`config.mk`:
```
export PLATFORM = asap7
export DESIGN_NAME = bin_clock_core
export DESIGN_NICKNAME = d
export VERILOG_FILES = /design/src/rtl/bin_clock_core.sv
export SDC_FILE = /design/constraint.sdc
export NUM_CORES = 1
export LEC_CHECK = 0
export BUFFER_PORTS_ARGS = -buffer_cell BUFx2_ASAP7_75t_R
export CAP_MARGIN = 15
export CORE_AREA = 1 1 10.4 10.6
export CORNER = BC
export CTS_CLUSTER_DIAMETER = 40
export DETAILED_ROUTE_END_ITERATION = 12
export DIE_AREA = 0 0 11.4 11.6
export PLACE_DENSITY = 0.81
export SLEW_MARGIN = 20
export SYNTH_ARGS = -nofsm -noshare
export SYNTH_HDL_FRONTEND = slang
export SYNTH_SLANG_ARGS = --single-unit
```
`constraint.sdc`:
```
# times in ps, capacitances in fF
create_clock -name clk_i -period 360 [get_ports clk_i]
set_clock_uncertainty 5 [all_clocks]
set_input_delay 72 -clock clk_i [delete_from_list [all_inputs] [get_ports clk_i]]
set_output_delay 72 -clock clk_i [all_outputs]
set_load 3 [all_outputs]
```
`src/rtl/bin_clock_core.sv`:
```
// Binary time-of-day counter (12h/24h) with synchronised step buttons,
// a 1 Hz prescaler tick and a sticky alarm flag.
module bin_clock_core #(
    parameter int CLK_HZ   = 100,
    parameter bit MODE_24H = 1'b0
) (
    input  logic       clk_i,
    input  logic       reset_ni,
    input  logic       time_set_i,
    input  logic       id_switch_i,
    input  logic       seconds_id_i,
    input  logic       minute_id_i,
    input  logic       hour_id_i,
    input  logic       alarm_en_i,
    input  logic [4:0] alarm_hour_i,
    input  logic [5:0] alarm_minute_i,
    input  logic       alarm_pm_i,
    input  logic       alarm_ack_i,
    output logic [4:0] hour_o,
    output logic [5:0] minute_o,
    output logic [5:0] second_o,
    output logic       pm_o,
    output logic       tick_o,
    output logic       alarm_o
);
    localparam int            PW         = $clog2(CLK_HZ);
    localparam logic [PW-1:0] PRESC_LAST = PW'(CLK_HZ - 1);
    localparam logic [4:0]    HOUR_RST   = MODE_24H ? 5'd0 : 5'd12;

    logic          set_s1_q, set_s1_d, set_s2_q, set_s2_d;
    logic [2:0]    btn_s1_q, btn_s1_d, btn_s2_q, btn_s2_d, btn_prev_q, btn_prev_d;
    logic [PW-1:0] presc_q, presc_d;
    logic          tick_q, tick_d;
    logic          alarm_q, alarm_d;
    logic [5:0]    sec_q, sec_d, min_q, min_d;
    logic [4:0]    hour_q, hour_d;
    logic          pm_q, pm_d;
    logic [2:0]    step;
    logic          alarm_hit;

    function automatic logic [5:0] wrap59(input logic [5:0] v, input logic up);
        if (up) return (v >= 6'd59) ? 6'd0 : v + 6'd1;
        return (v == 6'd0 || v > 6'd59) ? 6'd59 : v - 6'd1;
    endfunction

    // 12h hours walk a 24-position ring; pm flips only across the 11<->12 boundary.
    function automatic logic [5:0] hour_step(input logic [4:0] h, input logic pm,
                                             input logic up);
        logic [4:0] nh;
        logic       npm;
        nh  = h;
        npm = pm;
        if (MODE_24H) begin
            if (up) nh = (h >= 5'd23) ? 5'd0 : h + 5'd1;
            else    nh = (h == 5'd0 || h > 5'd23) ? 5'd23 : h - 5'd1;
        end else if (up) begin
            if (h == 5'd11) begin
                nh  = 5'd12;
                npm = ~pm;
            end else if (h >= 5'd12 || h == 5'd0) begin
                nh = 5'd1;
            end else begin
                nh = h + 5'd1;
            end
        end else begin
            if (h == 5'd12) begin
                nh  = 5'd11;
                npm = ~pm;
            end else if (h <= 5'd1 || h > 5'd12) begin
                nh = 5'd12;
            end else begin
                nh = h - 5'd1;
            end
        end
        return {npm, nh};
    endfunction

    always_comb begin
        set_s1_d   = time_set_i;
        set_s2_d   = set_s1_q;
        btn_s1_d   = {hour_id_i, minute_id_i, seconds_id_i};
        btn_s2_d   = btn_s1_q;
        btn_prev_d = btn_s2_q;
        step       = btn_s2_q & ~btn_prev_q;

        presc_d = presc_q;
        tick_d  = 1'b0;
        sec_d   = sec_q;
        min_d   = min_q;
        hour_d  = hour_q;
        pm_d    = pm_q;

        if (set_s2_q) begin
            presc_d = '0;
            if (step[0])      sec_d          = wrap59(sec_q, id_switch_i);
            else if (step[1]) min_d          = wrap59(min_q, id_switch_i);
            else if (step[2]) {pm_d, hour_d} = hour_step(hour_q, pm_q, id_switch_i);
        end else if (presc_q == PRESC_LAST) begin
            presc_d = '0;
            tick_d  = 1'b1;
            sec_d   = wrap59(sec_q, 1'b1);
            if (sec_q == 6'd59) begin
                min_d = wrap59(min_q, 1'b1);
                if (min_q == 6'd59) {pm_d, hour_d} = hour_step(hour_q, pm_q, 1'b1);
            end
        end else begin
            presc_d = presc_q + PW'(1);
        end

        // Match against the time being loaded on this edge, only on a run tick.
        alarm_hit = tick_d && alarm_en_i && (hour_d == alarm_hour_i) &&
                    (min_d == alarm_minute_i) && (sec_d == 6'd0) &&
                    (MODE_24H || (pm_d == alarm_pm_i));
        alarm_d = alarm_q;
        if (alarm_ack_i || !alarm_en_i) alarm_d = 1'b0;
        if (alarm_hit)                  alarm_d = 1'b1;
    end

    always_ff @(posedge clk_i or negedge reset_ni) begin
        if (!reset_ni) begin
            set_s1_q   <= 1'b0;
            set_s2_q   <= 1'b0;
            btn_s1_q   <= '0;
            btn_s2_q   <= '0;
            btn_prev_q <= '0;
            presc_q    <= '0;
            tick_q     <= 1'b0;
            alarm_q    <= 1'b0;
            sec_q      <= '0;
            min_q      <= '0;
            hour_q     <= HOUR_RST;
            pm_q       <= 1'b0;
        end else begin
            set_s1_q   <= set_s1_d;
            set_s2_q   <= set_s2_d;
            btn_s1_q   <= btn_s1_d;
            btn_s2_q   <= btn_s2_d;
            btn_prev_q <= btn_prev_d;
            presc_q    <= presc_d;
            tick_q     <= tick_d;
            alarm_q    <= alarm_d;
            sec_q      <= sec_d;
            min_q      <= min_d;
            hour_q     <= hour_d;
            pm_q       <= pm_d;
        end
    end

    assign hour_o   = hour_q;
    assign minute_o = min_q;
    assign second_o = sec_q;
    assign pm_o     = MODE_24H ? 1'b0 : pm_q;
    assign tick_o   = tick_q;
    assign alarm_o  = alarm_q;

endmodule
```
==> results.json, run 1 <==
{
  "grt_max_degree": 39,
  "layout_common_cells": "BUFx2, INVx1, DFFASRHQNx1, TIEHIx1, AO21x1",
  "cts_max_path_buffers": 2,
  "dieHeight_um": 11.60,
  "hold_path.class": "input port to flop",
  "worstSkewPairLatency_ps": 41,
  "synth_comb_area_leader": "compound AO/OA/AOI/OAI gates",
  "synthAdderAreaFrac_pct": 0.2568,
  "endpoint_kind": "flop",
  "dieArea_um2": 132.2,
  "ant_nets": 0,
  "cts.hold.buffers_added": 0,
  "grt-busiest-layer": "M3",
  "seq_area_frac_synth_pct": 28.19,
  "slew_headroom_pct": 59.40,
  "async_reset_ff_share_pct": 100.0,
  "syn_area_um2": 51.10,
  "drive_gt1_share_pct": 38.96,
  "start_util_pct": 57.89,
  "ir_drop_mv": 2.944,
  "drc": 0,
  "vias_per_cell": 7.560,
  "period_share_pct": 86.88,
  "cts_buffers": 5,
  "grtUsagem3_pct": 21.40,
  "outcome": "complete, no violations",
  "cts_tree": "done",
  "synth_largest_area_cell": "DFFASRHQNx1",
  "post-cts-setup-buffer-count": 0,
  "wl_per_cell_um": 2.041,
  "die_w_um": 11.40,
  "arrival_ps": 337,
  "leakage_nw": 29.19,
  "synth_top_area_share_pct": 28.19,
  "synth_compound_area_share_pct": 28.27,
  "htreeDepth": 2,
  "cts_resized": 0,
  "wl_um": 1049,
  "grt-ovfl-total": 0,
  "synthCells": 384,
  "std_cell_rows": 35,
  "io_pins": 41,
  "path_class": "flop to flop",
  "root_buffer": "BUFx2",
  "finalHoldViolCount": 0,
  "synth_seq_cells": 38,
  "dr_wl_m4_um": 122,
  "place.gp.congestion": 0.5851,
  "fin_crit_ps": 312.8,
  "ys_top_cells_by_area": "DFFASRHQNx1, AO21x1, NAND2x1",
  "num_vias": 3886,
  "ys.flop_type": "DFFASRHQNx1",
  "coreArea_um2": 88.28,
  "required_ps": 384,
  "ys_warn_count": 1,
  "diodes": 0,
  "n_fill_cell": 505,
  "max_slew.worst_pin.slew_ps": 129.9,
  "synthSimpleGateAreaFrac_pct": 28.02,
  "wl_m2_um": 350,
  "use_m4_pct": 2.453,
  "grt_use_m2_pct": 20.86,
  "clkTransAtPathRegs_ps": 30,
  "dp_hpwl_um": 791,
  "synth_xor_area_share_pct": 4.394,
  "power.density_nw_per_um2": 11200,
  "finish.net_count": 464,
  "grt_usage_pct": 9.750,
  "portBuffers": 40,
  "cap_violations": 0,
  "grt_pass1_wl_um": 1713,
  "setup_viol_count_final": 0,
  "firstDrtPassIters": 4,
  "area_growth_pct": 9.301,
  "grt_pass1_vias": 3609,
  "cp-start-kind": "flop",
  "fmax_mhz": 3197,
  "synth.lib_cells_used.distinct": 55,
  "drt_iter0_markers": 145,
  "utilization_pct": 63.27,
  "slew_violations": 0,
  "wl_m3_um": 549,
  "rsz0062_at_grt": "false",
  "worstPathMaxFanout": 11,
  "cts_sinks": 38,
  "fin_setup_tns_ps": 0,
  "avgSynthCellArea_um2": 0.1331,
  "final_common_cell": "BUFx2"
}
-- synth_stat cells, types with 5 or more instances --
cell type,number
DFFASRHQNx1,38
INVx2,5
AOI211x1,6
XOR2x2,5
AND2x2,18
INVx1,38
AO211x2,6
BUFx3,9
OAI21x1,9
NOR2x1,10
XNOR2x2,9
OA21x2,13
OA211x2,15
OR2x2,7
OR4x1,11
BUFx2,17
AND4x1,10
AND3x1,20
AND4x2,5
NAND2x1,21
AO21x1,26
AO31x2,6
OR3x1,15
NAND3x1,6
AOI21x1,6
BUFx6f,5
-- state kept, by name, indices dropped and copies added (netlist names) --
register and count:
btn_prev_q 3, alarm_o 1, btn_s1_q 3, hour_o 5
set_s2_q 1, tick_o 1, btn_prev_d 3, minute_o 6
set_s1_q 1, second_o 6, pm_o 1, presc_q 7
-- worst paths after layout --
path                       slack, ps          end        start  cells after the start
setup reg to reg                  47      alarm_o   presc_q[0]                      8
hold reg to reg                   26     set_s2_q     set_s1_q                      1
min in group asynchronous         43    hour_o[0]     reset_ni                      1
setup / recovery                  47      alarm_o   presc_q[0]                      8
max in group asynchronous        256    hour_o[3]     reset_ni                      1
hold / removal                    21  btn_s1_q[1]  minute_id_i                      1
-- worst max-delay path: stages, from the launching register on --
cell,delay [ps]
DFFASRHQNx1,58
OR4x2,42
NOR2x1,38
AND3x1,35
AO32x1,26
XNOR2x2,25
AND5x2,29
AND5x2,24
AO31x2,16
-- metrics by stage --
stage / worst slack [ps] / area, um2 / total power (W) / cells / hold WS [ps]
6_report: 47.25 / 55.86 / 0.0006254 / 514 / 21.32
3_3_place_gp: 49.67 / 55.24 / 0.0005370 / 506 / 25.96
4_1_cts: 50.14 / 55.86 / 0.0006241 / 514 / 20.94
5_1_grt: 43.20 / 55.86 / 0.0006472 / 514 / 18.78
3_5_place_dp: 46.83 / 55.24 / 0.0005404 / 506 / 26.26
2_1_floorplan: 83.72 / 52.72 / 0.0004980 / 421 / 25.83
-- routing by layer --
metal  vias up  share of wire (%)
M1        1453                  -
M2        2116                 33
M3         279                 52
M4          38                 12
M5           0                2.6
M6           0                  0
M7           -                  0
-- cell type report --
class / count / area, um2 / area share (%)
clock buffer: 5 / 0.3645 / 0.6526
tie: 38 / 1.662 / 2.976
multi-input combinational: 264 / 31.14 / 55.76
tap: 70 / 2.041 / 3.654
timing repair buffer: 51 / 3.878 / 6.943
clock inverter: 3 / 0.2479 / 0.4437
sequential: 38 / 14.41 / 25.79
inverter: 45 / 2.114 / 3.785
-- power by group --
group	internal (W)	switching [W]	leakage [nW]
combinational	0.000168	0.000184	24.4
clock	0.0000246	0.0000612	0.397
sequential	0.000151	0.0000368	4.36
total	0.000343	0.000282	29.2
-- kinds of logic after synthesis --
group | Yosys count
flip-flops | 38
AND/OR/NAND/NOR | 140
buffers and inverters | 81
XOR/XNOR | 14
AO/OA/AOI/OAI | 109
adder cells (fa/ha/maj) | 1
other | 1
(Power assumes the default switching activity.)
==> inputs of run 2 (changes only) <==
ABC_AREA = 1   (was unset)
CORE_AREA = 1 1 10.8 11   (was 1 1 10.4 10.6)
DIE_AREA = 0 0 11.8 12   (was 0 0 11.4 11.6)
==> run 2 against run 1 <==
  * Non-clock buffer count fell by 9
  * Synthesized area is 9.8% higher
  * Die area grew 7.1%
  * Wire length shrank 2.3%
  * Clock power is 0.6% higher
  * Largest cell class unchanged
  * Critical path depth increased by 3
  * Setup slack better by 23 ps
  * Largest power group unchanged
  * Highest routed layer unchanged
  * Utilization is 1.6 points higher
  * First-iteration DRC count fell by 57%
==> results.json, run 2 <==
{
  "path_class": "flop to flop",
  "diodes": 0,
  "dieHeight_um": 12,
  "num_vias": 3881,
  "grt_pass1_wl_um": 1705,
  "cts.hold.buffers_added": 0,
  "period_share_pct": 80.58,
  "drive_gt1_share_pct": 22.79,
  "wl_per_cell_um": 1.700,
  "largest-register": "presc_q",
  "grt_pass1_vias": 3701,
  "finalHoldViolCount": 0,
  "wl_um": 1025,
  "drt_iter0_markers": 62,
  "post-cts-setup-buffer-count": 0,
  "async_reset_ff_share_pct": 100.0,
  "cts_max_path_buffers": 2,
  "cp-start-kind": "flop",
  "std_cell_rows": 36,
  "synth_seq_cells": 38,
  "largest_reg_flops": 7,
  "leakage_nw": 30.94,
  "yosysMostFrequentCell": "INVx1",
  "clkTransAtPathRegs_ps": 29,
  "power.density_nw_per_um2": 9977,
  "dp_hpwl_um": 821.1,
  "avgSynthCellArea_um2": 0.1215,
  "die_w_um": 11.80,
  "fin_crit_ps": 290.1,
  "max_slew.worst_pin.slew_ps": 131.8,
  "slew_violations": 0,
  "setup_viol_count_final": 0,
  "grt-ovfl-total": 0,
  "cts_tree": "done",
  "worstPathMaxFanout": 15,
  "worstSkewPairLatency_ps": 41,
  "dp_cells": 595,
  "ys_top_cells_by_area": "DFFASRHQNx1, NAND2x1, AOI21x1",
  "rsz0062_at_grt": "false",
  "cts_buffers": 5,
  "io_pins": 41,
  "arrival_ps": 315,
  "outcome": "complete, no violations",
  "fmax_mhz": 3447,
  "ys_warn_count": 1,
  "final_common_cell": "INVx1",
  "fin_setup_tns_ps": 0,
  "ir_drop_mv": 3.125,
  "endpoint_kind": "flop",
  "wl_m3_um": 534,
  "place.gp.congestion": 0.5531,
  "vias_per_cell": 6.436,
  "final_cells": 603,
  "seq_area_frac_synth_pct": 25.67,
  "required_ps": 385,
  "synth.lib_cells_used.distinct": 35,
  "htreeDepth": 2,
  "yosys-top-cells-count": "INVx1, NAND2x1, NOR2x1",
  "dieArea_um2": 141.6,
  "slew_headroom_pct": 58.80,
  "synthCells": 462,
  "power_w": 0.0006151,
  "root_buffer": "BUFx2",
  "dr_wl_m4_um": 83,
  "finish.net_count": 551,
  "portBuffers": 40,
  "drc": 0,
  "synth_top_area_share_pct": 25.67,
  "area_growth_pct": 9.873,
  "grt_max_degree": 39,
  "cts_sinks": 38,
  "syn_area_um2": 56.12,
  "firstDrtPassIters": 4,
  "hold_path.class": "input port to flop",
  "grt_usage_pct": 9.147,
  "start_util_pct": 59.07,
  "coreArea_um2": 95.00,
  "cts_resized": 0,
  "cap_violations": 0,
  "synth_largest_area_cell": "DFFASRHQNx1",
  "layout_common_cells": "INVx1, NAND2x1, NOR2x1, AOI21x1, BUFx2",
  "ant_nets": 0,
  "ys.flop_type": "DFFASRHQNx1",
  "wl_m2_um": 384
}
run 2: cell families after synthesis:
| group | Yosys count | synth area share [%] |
|---|---|---|
| AO/OA/AOI/OAI | 120 | 24.42 |
| XOR/XNOR | 12 | 3.429 |
| other | 1 | 0.07794 |
| flip-flops | 38 | 25.67 |
| AND/OR/NAND/NOR | 194 | 36.50 |
| buffers and inverters | 97 | 9.899 |
run 2: cell type report:
class,instances,area (um2)
timing repair buffer,42,3.091
multi-input combinational,326,36.11
tap,72,2.100
inverter,79,3.674
fill,536,33.34
clock inverter,3,0.2479
clock buffer,5,0.3645
sequential,38,14.41
tie,38,1.662
run 2: worst paths after layout:
check	slack (ps)	startpoint	cells past startpoint	end
worst max-delay path	70	set_s2_q	11	alarm_o
worst min-delay path	22	time_set_i	1	set_s1_q
worst max register to register	70	set_s2_q	11	alarm_o
worst min register to register	23	btn_s1_q[2]	1	btn_prev_d[2]
max in group asynchronous	253	reset_ni	1	hour_o[3]
min in group asynchronous	46	reset_ni	1	hour_o[1]
run 2: per-layer routing:
layer  up-vias  GRT usage, %  share of wire (%)
M3         171         19.41                 52
M7           -             0                  0
M5           0         1.769                2.1
M4          27         1.916                8.1
M2        2132         21.17                 37
M6           0             0                  0
M1        1551             -                  -
run 2: through the flow:
step	worst slack [ps]	hold slack, ps	instance area [um2]	utilization, %
after global placement	84.90	25.90	61.05	64.26
after floorplan	110.8	25.83	57.74	-
after CTS	73.64	21.49	61.66	64.90
after global routing	60.00	19.35	61.66	64.90
after detailed placement	79.13	26.51	61.05	64.26
final	69.91	22.33	61.66	64.90
run 2: worst max-delay path: stages, from the launching register on:
cell and delay [ps]:
DFFASRHQNx1 48, INVx1 59, NOR2x1 57, INVx1 25
OAI21x1 11, NOR2x1 13, OAI21x1 11, NOR2x1 10
NAND3x1 8, NOR2x1 9, NAND2x1 8, OAI21x1 9
run 2: power by group:
| part | leakage [nW] | switching (W) | internal (W) | total, W |
|---|---|---|---|---|
| combinational | 26.3 | 0.000211 | 0.000131 | 0.000343 |
| sequential | 4.29 | 0.0000428 | 0.000143 | 0.000186 |
| clock | 0.397 | 0.0000616 | 0.0000247 | 0.0000863 |
| total | 30.9 | 0.000316 | 0.000299 | 0.000615 |
